This design was run with a modified .lib file in place of the original IHP SG13G2 PDK's. Gate delays, capacitances and power were changed (see the excerpt below), so these are not the results of the original IHP SG13G2. The PDK's .lef, .gds and wire RC files are unchanged.

## src/rtl/multi_channel_clock_divider.sv

```systemverilog
// ---------------------------------------------------------------------------
// multi_channel_clock_divider
//   CHANNELS independent clock dividers running off masterClock. Each channel
//   has a runtime divisor, odd/even division, and a one-cycle tick strobe
//   that can be used as a clock enable. New divisors are held as pending and
//   only take effect at a period boundary, or at once when the channel is
//   stopped, so no runt pulses are produced. syncAll restarts every channel
//   in phase.
//
// Ports
//   masterClock   in   1          clock, posedge
//   resetN        in   1          async active-low reset
//   chEnable      in   CHANNELS   per-channel run enable
//   syncAll       in   1          restart all channel counters
//   wrEn          in   1          divisor write strobe
//   wrChannel     in   CW         write target (>= CHANNELS ignored)
//   wrDivisor     in   DIV_WIDTH  new divisor (0/1 park the channel low)
//   wrHigh        in   DIV_WIDTH  new high time (CLKDIV_DUTY_CFG_EN only)
//   dividedClock  out  CHANNELS   divided clocks, registered
//   tick          out  CHANNELS   1-cycle pulse at start of each period
//
// Build option
//   CLKDIV_DUTY_CFG_EN : adds wrHigh and a programmable high time per channel.
//                        Undefined: high time fixed at (divisor+1)>>1.
// ---------------------------------------------------------------------------

// One divider channel.
module clkdiv_lane #(
  parameter int DIV_WIDTH = 16,
  parameter int RESET_DIV = 2
) (
  input  logic                 clk_i,
  input  logic                 rst_ni,
  input  logic                 en_i,
  input  logic                 sync_i,
  input  logic                 wr_i,
  input  logic [DIV_WIDTH-1:0] wr_div_i,
`ifdef CLKDIV_DUTY_CFG_EN
  input  logic [DIV_WIDTH-1:0] wr_high_i,
`endif
  output logic                 clk_o,
  output logic                 tick_o
);
  typedef logic [DIV_WIDTH-1:0] div_t;
  localparam logic [DIV_WIDTH:0] ONE_W = (DIV_WIDTH+1)'(1);

  div_t div_q, div_d, pend_q, pend_d, cnt_q, cnt_d;
  logic pvld_q, pvld_d, clk_q, clk_d, tick_q, tick_d;
  logic run, wrap, apply;
  div_t div_m1;
  logic [DIV_WIDTH:0] high_time;

  assign div_m1 = div_q - div_t'(1);
  assign run    = en_i && (div_q >= div_t'(2));
  assign wrap   = (cnt_q == div_m1);

`ifdef CLKDIV_DUTY_CFG_EN
  div_t high_q, high_d, hpend_q, hpend_d;
  // Clamp so the output always has at least one low cycle per period.
  assign high_time = {1'b0, (high_q < div_m1) ? high_q : div_m1};
`else
  // One extra cycle of high on odd divisors.
  assign high_time = ({1'b0, div_q} + ONE_W) >> 1;
`endif

  always_comb begin
    div_d  = div_q;
    pend_d = pend_q;
    pvld_d = pvld_q;
    cnt_d  = cnt_q;
    clk_d  = 1'b0;
    tick_d = 1'b0;
    apply  = 1'b0;
`ifdef CLKDIV_DUTY_CFG_EN
    high_d  = high_q;
    hpend_d = hpend_q;
`endif
    if (sync_i || !run) begin
      // Stopped or realigning: park low and take any pending divisor now.
      cnt_d = '0;
      apply = pvld_q;
    end else begin
      clk_d  = ({1'b0, cnt_q} < high_time);
      tick_d = (cnt_q == '0);
      cnt_d  = wrap ? '0 : cnt_q + div_t'(1);
      apply  = wrap && pvld_q;
    end
    if (apply) begin
      div_d  = pend_q;
      pvld_d = 1'b0;
`ifdef CLKDIV_DUTY_CFG_EN
      high_d = hpend_q;
`endif
    end
    // A write on the apply edge is kept as the next pending value.
    if (wr_i) begin
      pend_d = wr_div_i;
      pvld_d = 1'b1;
`ifdef CLKDIV_DUTY_CFG_EN
      hpend_d = wr_high_i;
`endif
    end
  end

  always_ff @(posedge clk_i or negedge rst_ni) begin
    if (!rst_ni) begin
      div_q  <= div_t'(RESET_DIV);
      pend_q <= '0;
      pvld_q <= 1'b0;
      cnt_q  <= '0;
      clk_q  <= 1'b0;
      tick_q <= 1'b0;
`ifdef CLKDIV_DUTY_CFG_EN
      high_q  <= div_t'(RESET_DIV >> 1);
      hpend_q <= '0;
`endif
    end else begin
      div_q  <= div_d;
      pend_q <= pend_d;
      pvld_q <= pvld_d;
      cnt_q  <= cnt_d;
      clk_q  <= clk_d;
      tick_q <= tick_d;
`ifdef CLKDIV_DUTY_CFG_EN
      high_q  <= high_d;
      hpend_q <= hpend_d;
`endif
    end
  end

  assign clk_o  = clk_q;
  assign tick_o = tick_q;
endmodule

module multi_channel_clock_divider #(
  parameter int CHANNELS  = 4,
  parameter int DIV_WIDTH = 16,
  parameter int RESET_DIV = 2,
  localparam int CW = (CHANNELS > 1) ? $clog2(CHANNELS) : 1
) (
  input  logic                 masterClock,
  input  logic                 resetN,
  input  logic [CHANNELS-1:0]  chEnable,
  input  logic                 syncAll,
  input  logic                 wrEn,
  input  logic [CW-1:0]        wrChannel,
  input  logic [DIV_WIDTH-1:0] wrDivisor,
`ifdef CLKDIV_DUTY_CFG_EN
  input  logic [DIV_WIDTH-1:0] wrHigh,
`endif
  output logic [CHANNELS-1:0]  dividedClock,
  output logic [CHANNELS-1:0]  tick
);
  logic [CHANNELS-1:0] wr_hit;

  for (genvar g = 0; g < CHANNELS; g++) begin : g_lane
    // Out-of-range channel numbers match no lane and are dropped.
    assign wr_hit[g] = wrEn && (wrChannel == CW'(g));

    clkdiv_lane #(
      .DIV_WIDTH (DIV_WIDTH),
      .RESET_DIV (RESET_DIV)
    ) u_lane (
      .clk_i     (masterClock),
      .rst_ni    (resetN),
      .en_i      (chEnable[g]),
      .sync_i    (syncAll),
      .wr_i      (wr_hit[g]),
      .wr_div_i  (wrDivisor),
`ifdef CLKDIV_DUTY_CFG_EN
      .wr_high_i (wrHigh),
`endif
      .clk_o     (dividedClock[g]),
      .tick_o    (tick[g])
    );
  end
endmodule

```

## config.mk

```make
export PLATFORM = ihp-sg13g2
export DESIGN_NAME = multi_channel_clock_divider
export DESIGN_NICKNAME = d
export VERILOG_FILES = /design/src/rtl/multi_channel_clock_divider.sv
export SDC_FILE = /design/constraint.sdc
export NUM_CORES = 1
export LEC_CHECK = 0
export BUFFER_PORTS_ARGS = -buffer_cell sg13g2_buf_2
export CAP_MARGIN = 20
export CORE_AREA = 20 20 237 240
export CTS_BUF_LIST = sg13g2_buf_8 sg13g2_buf_16
export CTS_CLUSTER_DIAMETER = 120
export CTS_CLUSTER_SIZE = 7
export DETAILED_ROUTE_END_ITERATION = 6
export DIE_AREA = 0 0 257 260
export LIB_FILES = /design/modified/sg13g2_stdcell_typ_1p20V_25C.lib
export PLACE_DENSITY = 0.73
export RECOVER_POWER = 100
export SLEW_MARGIN = 40
export SYNTH_ARGS = -nofsm -noshare
export SYNTH_HDL_FRONTEND = slang
export SYNTH_SLANG_ARGS = --single-unit
```

## constraint.sdc

```tcl
create_clock -name masterClock -period 1.9 [get_ports masterClock]
set_input_delay 0.095 -clock masterClock [delete_from_list [all_inputs] [get_ports masterClock]]
set_output_delay 0.095 -clock masterClock [all_outputs]
set_load 0.005 [all_outputs]
```

## ihp-sg13g2_excerpts/config.mk

```make
# Some lines of ihp-sg13g2/config.mk
# The design's config.mk overrides what is set with ?=.
export DONT_USE_CELLS += \
sg13g2_lgcp_1 \
sg13g2_sighold \
sg13g2_slgcp_1 \
sg13g2_dfrbp_2
export MIN_ROUTING_LAYER    ?= Metal2
export MAX_ROUTING_LAYER    ?= Metal5
```

## ihp-sg13g2_excerpts/tech.lef

```lef
# Some lines of ihp-sg13g2/lef/sg13g2_tech.lef
LAYER Metal1
  TYPE ROUTING ;
  DIRECTION HORIZONTAL ;
  PITCH 0.42 ;
  WIDTH 0.16 ;
END Metal1
LAYER Metal2
  TYPE ROUTING ;
  DIRECTION VERTICAL ;
  PITCH 0.48 ;
  WIDTH 0.20 ;
END Metal2
LAYER Metal3
  TYPE ROUTING ;
  DIRECTION HORIZONTAL ;
  PITCH 0.42 ;
  WIDTH 0.20 ;
END Metal3
LAYER Metal4
  TYPE ROUTING ;
  DIRECTION VERTICAL ;
  PITCH 0.48 ;
  WIDTH 0.20 ;
END Metal4
LAYER Metal5
  TYPE ROUTING ;
  DIRECTION HORIZONTAL ;
  PITCH 0.42 ;
  WIDTH 0.20 ;
END Metal5
# Some lines of ihp-sg13g2/lef/sg13g2_stdcell.lef
SITE CoreSite
  CLASS CORE ;
  SIZE 0.48 BY 3.78 ;
END CoreSite
```

## ihp-sg13g2_excerpts/setRC.tcl

```tcl
# Some lines of ihp-sg13g2/setRC.tcl
# Resistance in kohm and capacitance in pF, per um of wire. Final timing uses extracted values instead.
set_layer_rc -layer Metal2 -resistance 2.53519E-03 -capacitance 1.69121E-04
set_layer_rc -layer Metal3 -resistance 1.54329E-03 -capacitance 1.82832E-04
set_layer_rc -layer Metal4 -resistance 6.31424E-04 -capacitance 1.66454E-04
set_layer_rc -layer Metal5 -resistance 6.84051E-04 -capacitance 8.57431E-05
set_wire_rc -signal -resistance 2.07259E-03 -capacitance 1.73072E-04
set_wire_rc -clock -resistance 2.48603E-03 -capacitance 1.44812E-04
```

## ihp-sg13g2_excerpts/modified/cells.lib

```liberty
/* modified .lib: these are not the original PDK's values */
/* Excerpt of the modified library that the flow read. Cells: for some kinds of gate, the type with
   the most total area after synthesis of the first run. It also covers part of the worst setup path
   after synthesis of the first run. Delay tables are given for some arcs of that path, cut to the
   rows and columns near its slews and loads. Of an arc's conditions, only those that set its delay
   on the path are kept. The other tables are samples, cut to their first index points. Everything
   else is left out. */
/* /design/modified/sg13g2_stdcell_typ_1p20V_25C.lib (modified) */
library (sg13g2_stdcell_typ_1p20V_25C) {
  delay_model : table_lookup;
  capacitive_load_unit (1,pf);
  leakage_power_unit : "1pW";
  time_unit : "1ns";
  voltage_unit : "1V";
  input_threshold_pct_fall : 50;
  input_threshold_pct_rise : 50;
  nom_voltage : 1.2;
  output_threshold_pct_fall : 50;
  output_threshold_pct_rise : 50;
  slew_lower_threshold_pct_fall : 20;
  slew_lower_threshold_pct_rise : 20;
  slew_upper_threshold_pct_fall : 80;
  slew_upper_threshold_pct_rise : 80;
  power_lut_template (POWER_7x7ds1) {
    variable_1 : input_transition_time;
    variable_2 : total_output_net_capacitance;
  }
  lu_table_template (TIMING_DELAY_7x7ds1) {
    variable_1 : input_net_transition;
    variable_2 : total_output_net_capacitance;
  }
  power_lut_template (passive_POWER_7x1ds1) {
    variable_1 : input_transition_time;
  }
  cell (sg13g2_a21oi_1) {
    area : 9.072;
    cell_leakage_power : 67.5414;
    pin (Y) {
      direction : "output";
      function : "!((A1*A2)+B1)";
      timing () {
        related_pin : "A1";
        timing_sense : negative_unate;
        timing_type : combinational;
        cell_rise (TIMING_DELAY_7x7ds1) {
          index_1 ("0.0186, 0.0966, 0.174");
          index_2 ("0.001, 0.0234");
          values ( \
            "0.0295534, 0.112583", \
            "0.0457681, 0.133032", \
            "0.0546441, 0.150225" \
          );
        }
      }
    }
    pin (A1) {
      direction : "input";
      capacitance : 0.00280295;
    }
    pin (A2) {
      direction : "input";
      capacitance : 0.00283603;
    }
    pin (B1) {
      direction : "input";
      capacitance : 0.00267681;
    }
  }
  cell (sg13g2_and2_1) {
    area : 9.072;
    cell_leakage_power : 118.345;
    pin (X) {
      direction : "output";
      function : "(A*B)";
      timing () {
        related_pin : "A";
        timing_sense : positive_unate;
        timing_type : combinational;
        cell_rise (TIMING_DELAY_7x7ds1) {
          index_1 ("0.0186, 0.0966, 0.174");
          index_2 ("0.001, 0.0234");
          values ( \
            "0.0497231, 0.101311", \
            "0.0738654, 0.126184", \
            "0.0897082, 0.142646" \
          );
        }
      }
    }
    pin (A) {
      direction : "input";
      capacitance : 0.00183064;
    }
    pin (B) {
      direction : "input";
      capacitance : 0.00182601;
    }
  }
  cell (sg13g2_buf_1) {
    area : 7.2576;
    cell_leakage_power : 107.007;
    pin (X) {
      direction : "output";
      function : "A";
    }
    pin (A) {
      direction : "input";
      capacitance : 0.00212759;
    }
  }
  cell (sg13g2_buf_8) {
    area : 23.5872;
    pin (X) {
      direction : "output";
      function : "A";
      timing () {
        related_pin : "A";
        timing_sense : positive_unate;
        timing_type : combinational;
        cell_fall (TIMING_DELAY_7x7ds1) {
          index_1 ("0.0186, 0.0966, 0.174");
          index_2 ("0.001, 0.1872");
          values ( \
            "0.0523239, 0.106725", \
            "0.0831643, 0.138569", \
            "0.103698, 0.160899" \
          );
        }
      }
    }
    pin (A) {
      direction : "input";
      capacitance : 0.00805183;
    }
  }
  cell (sg13g2_dfrbpq_1) {
    area : 48.9888;
    cell_leakage_power : 444.149;
    pin (Q) {
      direction : "output";
      function : "IQ";
      timing () {
        related_pin : "CLK";
        timing_sense : non_unate;
        timing_type : rising_edge;
        cell_fall (TIMING_DELAY_7x7ds1) {
          index_1 ("0.0186, 0.0966");
          index_2 ("0.001, 0.0234, 0.039");
          values ( \
            "0.0987424, 0.133836, 0.155988", \
            "0.122812, 0.157986, 0.180226" \
          );
        }
      }
    }
    pin (CLK) {
      direction : "input";
      capacitance : 0.0025758;
      internal_power () {
        rise_power (passive_POWER_7x1ds1) {
          index_1 ("0.0186, 0.0966");
          values ( \
            "0.00684902, 0.00660951" \
          );
        }
      }
    }
    pin (D) {
      direction : "input";
      capacitance : 0.00132025;
    }
    pin (RESET_B) {
      direction : "input";
      capacitance : 0.00473059;
    }
    ff (IQ,IQN) {
      clear : "RESET_B'";
      clocked_on : "CLK";
      next_state : "D";
    }
  }
  cell (sg13g2_inv_1) {
    area : 5.4432;
    cell_leakage_power : 56.7029;
    pin (Y) {
      direction : "output";
      function : "!(A)";
      timing () {
        related_pin : "A";
        timing_sense : negative_unate;
        timing_type : combinational;
        cell_rise (TIMING_DELAY_7x7ds1) {
          index_1 ("0.0186, 0.0966");
          index_2 ("0.001, 0.0234");
          values ( \
            "0.010488, 0.0432974", \
            "0.020315, 0.0649633" \
          );
        }
      }
    }
    pin (A) {
      direction : "input";
      capacitance : 0.00255203;
    }
  }
  cell (sg13g2_mux2_1) {
    area : 18.144;
    cell_leakage_power : 174.901;
    pin (X) {
      direction : "output";
      function : "(!S*A0)+(S*A1)";
      timing () {
        related_pin : "S";
        timing_sense : negative_unate;
        timing_type : combinational;
        when : "(A0 * !A1)";
        cell_rise (TIMING_DELAY_7x7ds1) {
          index_1 ("0.0186, 0.0966");
          index_2 ("0.001, 0.0234");
          values ( \
            "0.0612479, 0.0979461", \
            "0.0788974, 0.115651" \
          );
        }
      }
      internal_power () {
        related_pin : "S";
        rise_power (POWER_7x7ds1) {
          index_1 ("0.0186, 0.0966");
          index_2 ("0.001, 0.0234");
          values ( \
            "0.00635374, 0.00662016", \
            "0.0062898, 0.00654271" \
          );
        }
      }
    }
    pin (A0) {
      direction : "input";
      capacitance : 0.00197419;
    }
    pin (A1) {
      direction : "input";
      capacitance : 0.00204807;
    }
    pin (S) {
      direction : "input";
      capacitance : 0.00358572;
    }
  }
  cell (sg13g2_nand2_1) {
    area : 7.2576;
    cell_leakage_power : 67.4338;
    pin (Y) {
      direction : "output";
      function : "!(A*B)";
    }
    pin (A) {
      direction : "input";
      capacitance : 0.00294365;
    }
    pin (B) {
      direction : "input";
      capacitance : 0.00303768;
    }
  }
  cell (sg13g2_nand3_1) {
    area : 9.072;
    pin (Y) {
      direction : "output";
      function : "!(A*B*C)";
      timing () {
        related_pin : "C";
        timing_sense : negative_unate;
        timing_type : combinational;
        cell_fall (TIMING_DELAY_7x7ds1) {
          index_1 ("0.174, 0.3294, 0.6408");
          index_2 ("0.001, 0.0234, 0.039");
          values ( \
            "0.0829079, 0.207652, 0.286219", \
            "0.102297, 0.245206, 0.328299", \
            "0.127595, 0.307407, 0.400416" \
          );
        }
      }
    }
    pin (A) {
      direction : "input";
      capacitance : 0.00293737;
    }
    pin (B) {
      direction : "input";
      capacitance : 0.00306968;
    }
    pin (C) {
      direction : "input";
      capacitance : 0.00303875;
    }
  }
  cell (sg13g2_nor2_1) {
    area : 7.2576;
    cell_leakage_power : 73.8019;
    pin (Y) {
      direction : "output";
      function : "!(A+B)";
    }
    pin (A) {
      direction : "input";
      capacitance : 0.00276702;
    }
    pin (B) {
      direction : "input";
      capacitance : 0.00265634;
    }
  }
  cell (sg13g2_nor4_2) {
    area : 21.7728;
    pin (Y) {
      direction : "output";
      function : "!(A+B+C+D)";
      timing () {
        related_pin : "C";
        timing_sense : negative_unate;
        timing_type : combinational;
        cell_rise (TIMING_DELAY_7x7ds1) {
          index_1 ("0.0186, 0.0966");
          index_2 ("0.001, 0.0468");
          values ( \
            "0.0649576, 0.260219", \
            "0.0817671, 0.278767" \
          );
        }
      }
    }
    pin (A) {
      direction : "input";
      capacitance : 0.00524058;
    }
    pin (B) {
      direction : "input";
      capacitance : 0.00520262;
    }
    pin (C) {
      direction : "input";
      capacitance : 0.00516157;
    }
    pin (D) {
      direction : "input";
      capacitance : 0.00503591;
    }
  }
  cell (sg13g2_o21ai_1) {
    area : 9.072;
    cell_leakage_power : 72.1848;
    pin (Y) {
      direction : "output";
      function : "!((A1+A2)*B1)";
      timing () {
        related_pin : "A2";
        timing_sense : negative_unate;
        timing_type : combinational;
        cell_rise (TIMING_DELAY_7x7ds1) {
          index_1 ("0.0186, 0.0966");
          index_2 ("0.001, 0.0234");
          values ( \
            "0.0573141, 0.212037", \
            "0.0861395, 0.246952" \
          );
        }
      }
    }
    pin (A1) {
      direction : "input";
      capacitance : 0.00333783;
    }
    pin (A2) {
      direction : "input";
      capacitance : 0.00330719;
    }
    pin (B1) {
      direction : "input";
      capacitance : 0.00317753;
    }
  }
  cell (sg13g2_or3_1) {
    area : 12.7008;
    cell_leakage_power : 102.415;
    pin (X) {
      direction : "output";
      function : "(A+B+C)";
    }
    pin (A) {
      direction : "input";
      capacitance : 0.00267206;
    }
    pin (B) {
      direction : "input";
      capacitance : 0.00260346;
    }
    pin (C) {
      direction : "input";
      capacitance : 0.00247517;
    }
  }
  cell (sg13g2_or4_1) {
    area : 14.5152;
    pin (X) {
      direction : "output";
      function : "(A+B+C+D)";
      timing () {
        related_pin : "A";
        timing_sense : positive_unate;
        timing_type : combinational;
        cell_fall (TIMING_DELAY_7x7ds1) {
          index_1 ("0.0186, 0.0966, 0.174");
          index_2 ("0.001, 0.0234");
          values ( \
            "0.160239, 0.235031", \
            "0.182759, 0.257532", \
            "0.199003, 0.274315" \
          );
        }
      }
    }
    pin (A) {
      direction : "input";
      capacitance : 0.00266549;
    }
    pin (B) {
      direction : "input";
      capacitance : 0.00257206;
    }
    pin (C) {
      direction : "input";
      capacitance : 0.00253832;
    }
    pin (D) {
      direction : "input";
      capacitance : 0.00245376;
    }
  }
  cell (sg13g2_xnor2_1) {
    area : 14.5152;
    cell_leakage_power : 116.86;
    pin (Y) {
      direction : "output";
      function : "!(A^B)";
      timing () {
        related_pin : "B";
        timing_sense : non_unate;
        timing_type : combinational;
        cell_rise (TIMING_DELAY_7x7ds1) {
          index_1 ("0.0186, 0.0966, 0.174");
          index_2 ("0.001, 0.0234");
          values ( \
            "0.0372406, 0.142366", \
            "0.0595969, 0.170816", \
            "0.0736178, 0.197893" \
          );
        }
      }
      internal_power () {
        related_pin : "B";
        rise_power (POWER_7x7ds1) {
          index_1 ("0.0186, 0.0966, 0.174");
          index_2 ("0.001, 0.0234");
          values ( \
            "0.00572736, 0.00570355", \
            "0.00548458, 0.00559809", \
            "0.0054886, 0.00560812" \
          );
        }
      }
    }
    pin (A) {
      direction : "input";
      capacitance : 0.00399147;
    }
    pin (B) {
      direction : "input";
      capacitance : 0.0036127;
    }
  }
}
```

Results with the modified .lib:
---- Word level (Yosys, flattened, before mapping) ----
Cells that the tools add are included.
storage, ports and cells
  flip-flop bits (word level) ............. 204
  input bits .............................. 26
  output and inout port bits .............. 8
  word-level logic and storage cells ...... 108
cells by class
  $add $sub $neg .......................... 12
  magnitude comparators ................... 8
  equal/unequal tests ..................... 7
  multiplexer cells ....................... 28
  reduce and logical (&&, ||, !) cells .... 29
operators by type and width
  operator                                                                number
  16-bit two-way mux                                                      8
  16-bit by 1-bit adder with 17-bit output, second input constant         4
  16-bit by 1-bit adder with 16-bit output, second input constant         4
  16-bit equality test                                                    4
  16-bit by 2-bit >= comparator with 1-bit output, second input constant  4
  16-bit zero test                                                        4
  16-bit less-than comparator                                             4
  16-bit by 1-bit subtractor with 16-bit output, second input constant    4
  1-bit two-way mux                                                       20
  1-bit logical AND                                                       12
  2-bit nonzero test                                                      4
  2-bit equality test, second input constant                              2
  1-bit zero test                                                         4
  1-bit logical OR                                                        4
  2-bit by 1-bit equality test with 1-bit output, second input constant   1
  2-bit zero test                                                         1

---- Depth between registers and ports, before layout ----
Gate-level depths: netlist of the first run.
  depth after elaboration ................. 7
  depth in mapped cells ................... 14
  gate-level depth less buffers ........... 10

---- Hierarchy ----
A second synthesis of the first run with hierarchy kept.
second synthesis, totals
  cells, all modules ...................... 1430
  area, all modules ....................... 23307.0 sq um
by module, submodules not included
  module                       instances  cells an instance  area an instance (sq um)  seq. area each (sq um)
  clkdiv_lane                  4          356                5811.3                    2498.4
  multi_channel_clock_divider  1          6                  61.7                      0.0

---- Worst setup path after synthesis of the first run ----
Ideal clock, no wire load.
  path type ............................... register to register
  from .................................... register g_lane[1].u_lane.div_q[6]
  to ...................................... register g_lane[1].u_lane.div_q[10]
  library setup time ...................... 73 ps
  data arrival time ....................... 1475 ps
  data required time ...................... 1827 ps
  path slack .............................. 352 ps
  cell stages (with the launch flop) ...... 14
  path buffers ............................ 3
  clock period less this slack ............ 1548 ps
  cells stage by stage .................... dfrbpq_1 buf_8 or4_1 nor4_2 nand3_1 xnor2_1 nand4_1 or3_1 or4_1 o21ai_1 buf_4 nand2_2 buf_8 mux2_1
on the way
  cells in the longest elaborated chain, start to end .. 5
  elaborated cells on any way between the ends .. 8
  those cells by class .................... 1 x add/sub; 1 x order compare; 1 x eq/ne; 1 x mux; 4 x reduce/logical
RTL lines
  what                                                                                   line  source
  start: declaration                                                                     47    div_t div_q, div_d, pend_q, pend_d, cnt_q, cnt_d;
  start signal: assignment                                                               107   div_q <= div_t'(RESET_DIV);
  start signal: assignment                                                               118   div_q <= div_d;
  branches (longest 4 deep; another with 16-bit by 1-bit subtractor with 16-bit output)  --
  1-bit two-way mux *                                                                    78    if (sync_i || !run) begin
Every way passes the cells marked *.
A chain may end at the register's enable or synchronous reset.

---- Worst setup path after layout of the first run ----
  from .................................... register g_lane[1].u_lane.div_q[4]
  to ...................................... register g_lane[1].u_lane.cnt_q[2]
on the way
  cells in the longest elaborated chain, start to end .. 5
  elaborated cells on any way between the ends .. 8
  those cells by class .................... 1 x add/sub; 1 x order compare; 1 x eq/ne; 2 x mux; 3 x reduce/logical
RTL lines
  what                                                                                   line  source
  branches (longest 4 deep; another with 16-bit by 1-bit subtractor with 16-bit output)  --
  16-bit two-way mux *                                                                   78
  named net g_lane[1].u_lane.cnt_d[2]                                                    47
  end signal: assignment                                                                 121   cnt_q <= cnt_d;
  end: declaration                                                                       47
Mark *: on every way through the listed nets, which the timed path passes.

---- Use of the excerpt's cells after synthesis of the first run ----
cells by type
  cell type                      number  area (sq um)
  dfrbpq_1                       204     9993.7
  mux2_1                         144     2612.7
  xnor2_1                        89      1291.9
  nor2_1                         138     1001.5
  buf_1                          128     929.0
  o21ai_1                        79      716.7
  a21oi_1                        63      571.5
  nand2_1                        62      450.0
  inv_1                          79      430.0
  nand3_1                        43      390.1
  and2_1                         17      154.2
  or3_1                          11      139.7
  or4_1                          6       87.1
  buf_8                          3       70.8
  nor4_2                         2       43.5
  types not in the excerpt (18)  387     4297.6
  total                          1455    23180.1

---- Cell delays on the worst setup path before layout of the first run ----
Ideal clock, no wire load.
start of the path
  path type ............................... register to register
  clock arrival at the launching flip-flop .. 0.0000 ns
arcs
  cell type  pins    edge in and out  slew at the input (ns)  load (pF)  cell delay (ns)  arrival at the output (ns)
  dfrbpq_1   CLK->Q  rise->fall       0.0000                  0.0079     0.1038           0.1038
  buf_8      A->X    fall->fall       0.0220                  0.0256     0.0608           0.1647
  or4_1      A->X    fall->fall       0.0210                  0.0078     0.1837           0.3484
  nor4_2     C->Y    fall->rise       0.0494                  0.0220     0.1614           0.5098
  nand3_1    C->Y    rise->fall       0.1742                  0.0036     0.0974           0.6072
  xnor2_1    B->Y    fall->rise       0.0554                  0.0032     0.0583           0.6655
  nand4_1    D->Y    rise->fall       0.0494                  0.0027     0.0883           0.7538
  or3_1      A->X    fall->fall       0.0583                  0.0026     0.1309           0.8847
  or4_1      A->X    fall->fall       0.0288                  0.0031     0.1703           1.0550
  o21ai_1    A2->Y   fall->rise       0.0365                  0.0036     0.0823           1.1372
  buf_4      A->X    rise->rise       0.0734                  0.0282     0.1018           1.2390
  nand2_2    B->Y    rise->fall       0.0388                  0.0292     0.0857           1.3247
  buf_8      A->X    fall->fall       0.0808                  0.0355     0.0871           1.4118
  mux2_1     S->X    fall->rise       0.0255                  0.0013     0.0633           1.4752
at the end point
  data arrival time ....................... 1.4752 ns
  data required time ...................... 1.8270 ns
  path slack .............................. 0.3518 ns

Results with the modified .lib:
==> results of run 1 <==
-- metal layers --
layer / up-vias / global-route usage / part of all wire
Metal5: - / 0 / 0
Metal4: 0 / 0.0003844 / 0.034
Metal3: 224 / 0.1124 / 0.42
Metal2: 4382 / 0.2028 / 0.55
Metal1: 5179 / - / -
-- critical path, stage by stage, from the launching register on --
cell	delay (ps)
dfrbpq_1	150
or4_1	200
nor4_2	200
nand3_1	110
xnor2_1	60
nand4_1	100
or3_1	140
or4_1	180
o21ai_1	110
buf_1	160
buf_1	140
nor2_1	40
-- through the flow --
stage	hold slack, ps	cell area [sq um]	power, uW	utilization	worst slack [ps]
floorplan	157.1	23180	6565	-	351.8
global placement	174.7	23060	7040	0.4945	260.2
detailed placement	175.1	23060	7132	0.4945	240.0
CTS	2.634	24780	10610	0.5312	230.9
global route	1.283	24730	11170	0.5302	122.7
finish	18.66	24730	10560	0.5302	247.7
-- placed cells by master, fill, tap and decap left out, drive strengths merged, types with 15 or more instances in the layout --
master	n
a221oi	20
buf	185
a22oi	19
xnor2	89
nand4	33
nand3	43
nor2	139
and2	17
a21o	24
o21ai	79
mux2	144
or2	15
nor4	41
nor3	52
nor2b	41
nand2b	43
dfrbpq	204
xor2	51
inv	80
nand2	67
a21oi	63
-- cell families (layout without fill, tap and decap cells) --
logic type                Yosys count  after routing
buffers and inverters             231            265
muxes                             144            144
DFF                               204            204
AOI/OAI and AO/OA                 205            205
and+or+nand+nor                   531            531
xor gates and xnor gates          140            140
-- how the worst max path moves through the flow --
stage	cells past startpoint	slack (ps)	from	endpoint
finish	11	250	g_lane[1].u_lane.div_q[4]	g_lane[1].u_lane.cnt_q[2]
global route	11	120	g_lane[1].u_lane.div_q[4]	g_lane[1].u_lane.div_q[3]
CTS	11	230	g_lane[1].u_lane.div_q[4]	g_lane[1].u_lane.cnt_q[2]
detailed placement	11	240	g_lane[1].u_lane.div_q[4]	g_lane[1].u_lane.cnt_q[2]
global placement	11	260	g_lane[1].u_lane.div_q[4]	g_lane[1].u_lane.cnt_q[1]
floorplan	13	350	g_lane[1].u_lane.div_q[6]	g_lane[1].u_lane.div_q[10]
-- registers in the layout, indices dropped and copies added (netlist names) --
register / flops
g_lane.u_lane.pend_q: 64
g_lane.u_lane.clk_o: 4
g_lane.u_lane.div_q: 64
g_lane.u_lane.cnt_q: 64
g_lane.u_lane.pvld_q: 4
g_lane.u_lane.tick_o: 4
-- cell type report --
cell class / count / area [sq um]
inverter: 79 / 430.0
clock buffer: 42 / 1709
clock inverter: 1 / 5.443
timing repair buffer: 143 / 1078
sequential: 204 / 9994
multi-input combinational: 1020 / 11510
fill: 2533 / 21910
-- power groups by stage --
stage / clock network [uW] / logic, uW / registers (uW)
2_1_floorplan: 0 / 2190 / 4380
3_3_place_gp: 0 / 2230 / 4810
3_5_place_dp: 0 / 2300 / 4830
4_1_cts: 3470 / 2330 / 4820
5_1_grt: 3640 / 2630 / 4910
6_report: 3420 / 2330 / 4800
==> metrics.md, run 1 <==
| Metric | Value |
|---|---|
| Share of power burned in combinational logic | 0.221 |
| Worst ir drop on vdd | 15.65 mV |
| #FFs+latches synth | 204 |
| Lkg Pwr | 1.128 uW |
| Metal4 wire length | 1.319 mm |
| Top cell type's share of synthesized area | 0.4311 |
| CTS Hold Bufs | 0 |
| CP required | 2050 ps |
| PostCTS Resize Cnt | 0 |
| Max FO, Critical Path | 8 |
| P per Cell Area | between 400 and 500 nW/um^2 |
| Metal2 WL | 21.26 mm |
| Layout area overhead | 6.677% |
| Largest family of logic cells by synthesized area | simple AND/OR/NAND/NOR gates |
| Clock share of power | 0.324 |
| Routed wire length | 38.61 mm |
| # diodes | 0 |
| Synthesized area per cell | 15.93 sq um |
| Initial DRC Count | 546 |
| Crit end category | flip-flop |
| Overall Global Routing Usage | 0.07666 |
| Measured slew at the worst slew-check pin | 354.5 ps |
| Setup repair bufs after CTS | 0 |
| Main area contributors after synthesis | dfrbpq_1 (43%), mux2_1 (11%), xnor2_1 (5.6%), nor2_1 (4.3%), buf_1 (4.0%) |
| Fin crit share | 0.8697 |
| Crit Path Class | flip-flop to flip-flop |
| Well Taps | 0 |
| Hold path start | wrDivisor[4] |
| Worst reg-to-reg path cell count | 11 |
| Vias in the first global route | 9758 |
| Leading cell types by count after synthesis | dfrbpq_1 (204), mux2_1 (144), nor2_1 (138), buf_1 (128), xnor2_1 (89) |
| Seq pwr share | 0.455 |
| DR WL/cell | 25.93 um |
| Die Ht | 260 um |
| Post-synthesis mux area share | 0.1127 |
| Initial Util | 0.4970 |
| Simple-gate area share of the yosys netlist | 0.2070 |
| Yosys Warn Count | 1 |
| Vias | 9785 |
| Reg-to-reg endpoint | g_lane[1].u_lane.cnt_q[2] |
| Port buffer count | 33 |
| Placed insts | about 1400 |
| Via-per-instance ratio | 6.572 |
| Clock latency on the worst-skew pair | 230 ps |
| Max-cap violations | 0 |
| Setup violations, final | 0 |
| Compound-Gate Fraction of Synth Area | 0.09014 |
| RSZ-0062 raised after global routing | false |
| Fin nets | 1513 |
| Layout cell share with drive strength beyond 1 | 0.04567 |
| Clock skew | 6.721 ps |
| Final Max Tran Viols | 0 |
| XOR/XNOR Fraction of Synth Area | 0.08767 |
| Count leader, synth | dfrbpq_1 |
| Die span in x | 257 um |
| Count of cell types in the netlist | 33 |
| Most used DFF post-synth | dfrbpq_1 |
| ANT nets after route | 0 |
| CTS tree | done |
| Synthesized area | between 20000 and 25000 sq um |
| CTS sink count | 204 |
| Number of CTS-inserted buffers | 39 |
| Worst setup SP type | flip-flop |
| Cells after Synth | 1455 |
| Fmax | 605.2 MHz |
| Dpl hpwl | 29.42 mm |
| Crit path DAT | about 1800 ps |
| First-pass GRT wire length | 62.60 mm |
| Psw | 3078 uW |
| Hold EP | g_lane[0].u_lane.pend_q[4] |
| Drt pass-1 iters | 5 |
| Net Sw Frac | 0.2915 |
| Hold Crit Depth | 2 |
| DIE AREA | roughly 67000 sq um |
| I/O pins | 34 |
| Global route overflow | 0 |
| Slew margin rel. | 0.8586 |
| Max-fanout violation count | 0 |
| RR Startpoint | g_lane[1].u_lane.div_q[4] |
| Post-synth top area cell | dfrbpq_1 |
| Fin crit period | around 1700 ps |
| Hold Crit Class | input pin to flip-flop |
| # DRC | 0 |
| Syn Nets | 1481 |
| Setup TNS | 0 ps |
| CTS Root Cell | buf_8 |
| Post-synthesis sequential area ratio | 0.4311 |
| Status | completed |
| RD Place Congestion | 0.4756 |
| Initial antenna violation count | 0 |
| Clock buffer depth | 3 |
| Largest net degree at the start of global routing | 9 |
| Final hold violation count | 0 |
| Floorplan core area | between 40000 and 50000 sq um |
| Metal3 wire length | around 16 mm |
| Non-filler cells, final | 1489 |
| FF-to-FF setup slack | about 250 ps |
| H-tree Lvls | 3 |
| Clock slew at reported path FFs | roughly 20 ps |
| Core Rows | 57 |
| Pint | 7480 uW |
(Power assumes the default switching activity.)
==> run 2, diff against run 1 <==
- CAP_MARGIN: 20 -> not set
- CELL_PAD_IN_SITES_DETAIL_PLACEMENT: not set -> 0
- CELL_PAD_IN_SITES_GLOBAL_PLACEMENT: not set -> 1
- PLACE_DENSITY: 0.73 -> 0.86
Results with the modified .lib:
==> metrics.md, run 2 (synthesis gave the netlist of run 1 again) <==
| Metric | Value |
|---|---|
| Status | completed |
| I/O pins | 34 |
| Hold Crit Depth | 2 |
| Worst ir drop on vdd | roughly 5.4 mV |
| # diodes | 0 |
| Multi-input gate area | 11520 sq um |
| Layout area overhead | 6.747% |
| Fmax | between 500 and 600 MHz |
| Routed wire length | 39.47 mm |
| Lkg Pwr | about 1.1 uW |
| Fin crit share | 0.8927 |
| Port buffer count | 33 |
| Overall Global Routing Usage | 0.07762 |
| Reg-to-reg endpoint | g_lane[1].u_lane.div_q[0] |
| Initial DRC Count | ~550 |
| Placed insts | 1447 |
| Clock skew | roughly 6.2 ps |
| CP required | ~2100 ps |
| Setup TNS | 0 ps |
| Largest regs | g_lane.u_lane.cnt_q (64), g_lane.u_lane.div_q (64), g_lane.u_lane.pend_q (64) |
| Measured slew at the worst slew-check pin | between 300 and 400 ps |
| Max-fanout violation count | 0 |
| Fill cells | approximately 2500 |
| H-tree Lvls | 3 |
| Most common cell after layout, fill and taps aside | dfrbpq_1 |
| DIE AREA | 66820 sq um |
| RD Place Congestion | 0.4707 |
| Max-cap violations | 0 |
| CTS Hold Bufs | 0 |
| Vias | 9791 |
| DR WL/cell | between 20 and 30 um |
| Core Rows | 57 |
| Layout cell share with drive strength beyond 1 | 0.04698 |
| Min setup slack post-route | slightly above 200 ps |
| Fin crit period | 1696 ps |
| Worst setup SP type | flip-flop |
| Util after Layout | 0.5305 |
| CTS tree | done |
| Number of CTS-inserted buffers | 39 |
| Clock buffer depth | 3 |
| # DRC | 0 |
| Largest net degree at the start of global routing | 9 |
| Setup violations, final | 0 |
| Initial antenna violation count | 0 |
| Crit Path Class | flip-flop to flip-flop |
| Well Taps | 0 |
| Hold Crit Class | input pin to flip-flop |
| Dpl hpwl | 29.92 mm |
| Global route overflow | 0 |
| Register area | 9994 sq um |
| Die span in x | about 260 um |
| ANT nets after route | 0 |
| Drt pass-1 iters | 5 |
| Fin nets | 1514 |
| Floorplan core area | between 40000 and 50000 sq um |
| Initial Util | 0.4970 |
| Hold path start | wrDivisor[3] |
| Die Ht | 260 um |
| Max FO, Critical Path | 8 |
| Crit end category | flip-flop |
| PostCTS Resize Cnt | 0 |
| Non-filler cells, final | approximately 1500 |
| RR Startpoint | g_lane[1].u_lane.div_q[4] |
| RSZ-0062 raised after global routing | false |
| Final hold violation count | 0 |
| Final Max Tran Viols | 0 |
| CTS sink count | 204 |
| Clock slew at reported path FFs | around 20 ps |
| Worst reg-to-reg path cell count | 11 |
| First-pass GRT wire length | about 64 mm |
| Hold Worst Slack | between 20 and 25 ps |
| P per Cell Area | 429.6 nW/um^2 |
| Crit path DAT | approximately 1800 ps |
| Most frequent cells in the layout | dfrbpq_1 (204), mux2_1 (144), nor2_1 (138), buf_1 (121), xnor2_1 (89) |
| Via-per-instance ratio | 6.571 |
| Setup repair bufs after CTS | 0 |
| CP startpoint | g_lane[1].u_lane.div_q[4] |
| Hold EP | g_lane[3].u_lane.pend_q[3] |
| CTS Root Cell | buf_8 |
| Slew margin rel. | 0.8731 |
| Vias in the first global route | 9837 |
| Pre-CTS WS | 256.5 ps |
| Clock latency on the worst-skew pair | 230 ps |
| FF-to-FF setup slack | 200 ps |
run 2: changes by cell type in the layout (fill, tap and decap cells not counted), sizes merged:
cell and delta:
buf +1
run 2: worst max-delay path: stages (launching register included):
cell	delay, ps
dfrbpq_1	150
or4_1	210
nor4_2	200
nand3_1	110
xnor2_1	60
nand4_1	90
or3_1	140
or4_1	170
o21ai_1	120
nand2_1	120
buf_1	150
mux2_1	90
run 2: cell type report:
class                      instances  share of cell area
sequential                       204              0.4039
clock inverter                     1           0.0002200
clock buffer                      42             0.06907
inverter                          79             0.01738
timing repair buffer             144             0.04392
multi-input combinational       1020              0.4655
run 2: worst max-delay path by stage:
| stage | to | slack [ps] |
|---|---|---|
| 6_report | g_lane[1].u_lane.div_q[0] | 200 |
| 5_1_grt | g_lane[1].u_lane.div_q[0] | 80 |
| 2_1_floorplan | g_lane[1].u_lane.div_q[10] | 350 |
| 4_1_cts | g_lane[1].u_lane.pvld_q | 240 |
| 3_5_place_dp | g_lane[1].u_lane.pvld_q | 260 |
| 3_3_place_gp | g_lane[1].u_lane.pvld_q | 290 |
run 2: report_power, final:
group	switching [uW]	internal [uW]
clock network	1270	2180
logic	1290	1050
registers	584	4250
run 2: per-stage QoR:
| step | instance area (sq um) | total power (uW) |
|---|---|---|
| 2_1_floorplan | 23180 | 6565 |
| 3_3_place_gp | 23060 | 7082 |
| 3_5_place_dp | 23060 | 7166 |
| 4_1_cts | 24780 | 10650 |
| 5_1_grt | 24740 | 11210 |
| 6_report | 24740 | 10630 |
run 2: per-layer routing:
layer / track usage / vias up / wire length [um]
Metal4: 0.0008329 / 0 / 1302
Metal1: - / 5155 / -
Metal2: 0.2007 / 4433 / 21480
Metal5: 0 / - / 0
Metal3: 0.1172 / 203 / 16680
==> run 3, diff against run 2 <==
- CORE_AREA: 20 20 237 240 -> 20 20 279 282
- DIE_AREA: 0 0 257 260 -> 0 0 299 302
- PLACE_DENSITY: 0.86 -> 0.65
Results with the modified .lib:
==> metrics.md, run 3 (synthesis gave the netlist of run 1 again) <==
| Metric | Value |
|---|---|
| Fin crit period | 1662 ps |
| CP required | 2060 ps |
| Most common cell after layout, fill and taps aside | dfrbpq_1 |
| Clock share of power | 0.326 |
| DR WL/cell | 27.86 um |
| RSZ-0062 raised after global routing | false |
| Clock latency on the worst-skew pair | 230 ps |
| P per Cell Area | 427.5 nW/um^2 |
| Layout cell share with drive strength beyond 1 | 0.04131 |
| Crit Path Class | flip-flop to flip-flop |
| Measured slew at the worst slew-check pin | 339.8 ps |
| Critical-path top delay cell | or4_1 |
| Net Sw Frac | 0.2964 |
| Share of power burned in combinational logic | 0.222 |
| Crit end category | flip-flop |
| Fin crit share | 0.8745 |
| Vias | roughly 10000 |
| Pint | between 7000 and 8000 uW |
| Max FO, Critical Path | 8 |
| CTS Hold Bufs | 1 |
| I/O pins | 34 |
| Worst reg-to-reg path cell count | 11 |
| Die Ht | ~300 um |
| Via-per-instance ratio | 6.483 |
| Setup repair bufs after CTS | 0 |
| CP bufs+invs | 2 |
| Hold Crit Depth | 2 |
| Port buffer count | 33 |
| Core Rows | 68 |
| DIE AREA | 90300 sq um |
| CP max stage delay | 210 ps |
| Largest regs | g_lane.u_lane.cnt_q (64), g_lane.u_lane.div_q (64), g_lane.u_lane.pend_q (64) |
| Reg-to-reg endpoint | g_lane[1].u_lane.cnt_q[1] |
| Number of CTS-inserted buffers | 39 |
| Vias in the first global route | 10130 |
| Slew margin rel. | 0.8645 |
| Global route overflow | 0 |
| Overall Global Routing Usage | 0.06145 |
| Largest net degree at the start of global routing | 9 |
| Final Max Tran Viols | 0 |
| Lkg Pwr | roughly 2.0 uW |
| CTS Root Cell | buf_8 |
| Clock buffer depth | 3 |
| Well Taps | 0 |
| Setup violations, final | 0 |
| Dpl hpwl | 31.98 mm |
| CTS tree | done |
| Most frequent cells in the layout | dfrbpq_1 (204), mux2_1 (144), nor2_1 (138), buf_1 (130), xnor2_1 (89) |
| Fin nets | ~1500 |
| Initial DRC Count | 503 |
| H-tree Lvls | 3 |
| First-pass GRT wire length | 66.48 mm |
| Max-cap violations | 0 |
| Top delay family on crit path | simple AND/OR/NAND/NOR gates |
| Fmax | 601.8 MHz |
| Max-fanout violation count | 0 |
| Clock slew at reported path FFs | 20 ps |
| Hold Crit Class | input pin to flip-flop |
| Psw | 3155 uW |
| Finished Cell Area | 24900 sq um |
| Crit path DAT | 1820 ps |
| Setup TNS | 0 ps |
| Worst ir drop on vdd | ~17 mV |
| Worst path cell trace | or4_1 -> nor4_2 -> nand3_1 -> xnor2_1 -> nand4_1 -> or3_1 -> or4_1 -> o21ai_1 -> buf_1 -> buf_1 -> nor2_1 |
| Initial antenna violation count | 0 |
| Seq pwr share | 0.453 |
| Final hold violation count | 0 |
| FF-to-FF setup slack | 240 ps |
| ANT nets after route | 0 |
| # diodes | 0 |
| Routed wire length | 41.81 mm |
| Floorplan core area | 66500 sq um |
| Initial Util | 0.3486 |
| Die span in x | 299 um |
| Placed Area | around 23000 sq um |
| # DRC | 0 |
| Total design power | 10640 uW |
| CTS sink count | just over 200 |
| PostCTS Resize Cnt | 0 |
| Status | completed |
| Hold path start | wrDivisor[2] |
| Clock skew | 5.814 ps |
| RR Startpoint | g_lane[1].u_lane.div_q[4] |
| Drt pass-1 iters | 4 |
| RD Place Congestion | 0.4576 |
| Worst setup SP type | flip-flop |
| Layout area overhead | 7.405% |
| Hold EP | g_lane[3].u_lane.pend_q[2] |
==> run 3: worst reg2reg max path, stage delays in order, from the launching register on <==
cell and delay (ps):
dfrbpq_1 150, or4_1 210, nor4_2 200, nand3_1 110, xnor2_1 70, nand4_1 100
or3_1 140, or4_1 180, o21ai_1 130, buf_1 120, buf_1 140, nor2_1 40
==> run 3: worst max path at each step <==
stage / start / to / slack (ps) / depth (start not counted)
2_1_floorplan: g_lane[1].u_lane.div_q[6] / g_lane[1].u_lane.div_q[10] / 350 / 13
3_3_place_gp: g_lane[1].u_lane.div_q[4] / g_lane[1].u_lane.cnt_q[1] / 260 / 11
3_5_place_dp: g_lane[1].u_lane.div_q[4] / g_lane[1].u_lane.cnt_q[1] / 250 / 11
4_1_cts: g_lane[1].u_lane.div_q[4] / g_lane[1].u_lane.cnt_q[1] / 240 / 11
5_1_grt: g_lane[1].u_lane.div_q[4] / g_lane[1].u_lane.cnt_q[1] / 60 / 11
6_report: g_lane[1].u_lane.div_q[4] / g_lane[1].u_lane.cnt_q[1] / 240 / 11
==> run 3: power groups by stage <==
stage,logic [uW],registers (uW),clock network (uW)
global placement,2300,4840,0
detailed placement,2340,4850,0
floorplan,2190,4380,0
global route,2670,4940,3690
finish,2360,4820,3470
CTS,2360,4840,3520
==> run 3: cell type report <==
type | count | area (sq um)
Timing Repair Buffer | 155 | 1243
Clock buffer | 42 | 1709
Sequential cell | 204 | 9994
Clock inverter | 1 | 5.443
Fill cell | 4195 | 41600
Inverter | 79 | 430.0
Multi-Input combinational cell | 1020 | 11520
==> run 3: metrics by stage <==
stage          instances  hold slack [ps]  setup slack [ps]    util
2_1_floorplan       1455            157.1             351.8       -
3_3_place_gp        1448            175.5             260.8  0.3470
3_5_place_dp        1448            175.7             251.8  0.3470
4_1_cts             1492            1.468             236.5  0.3730
5_1_grt             1501           -1.099             56.58  0.3744
6_report            1501            25.26             238.4  0.3744
==> run 3: metal layers <==
metal   GRT usage  wire length, um  vias up
Metal5          0                0        -
Metal2     0.1512            23010     4457
Metal3     0.1001            18500       89
Metal1          -                -     5185
Metal4          0              302        0
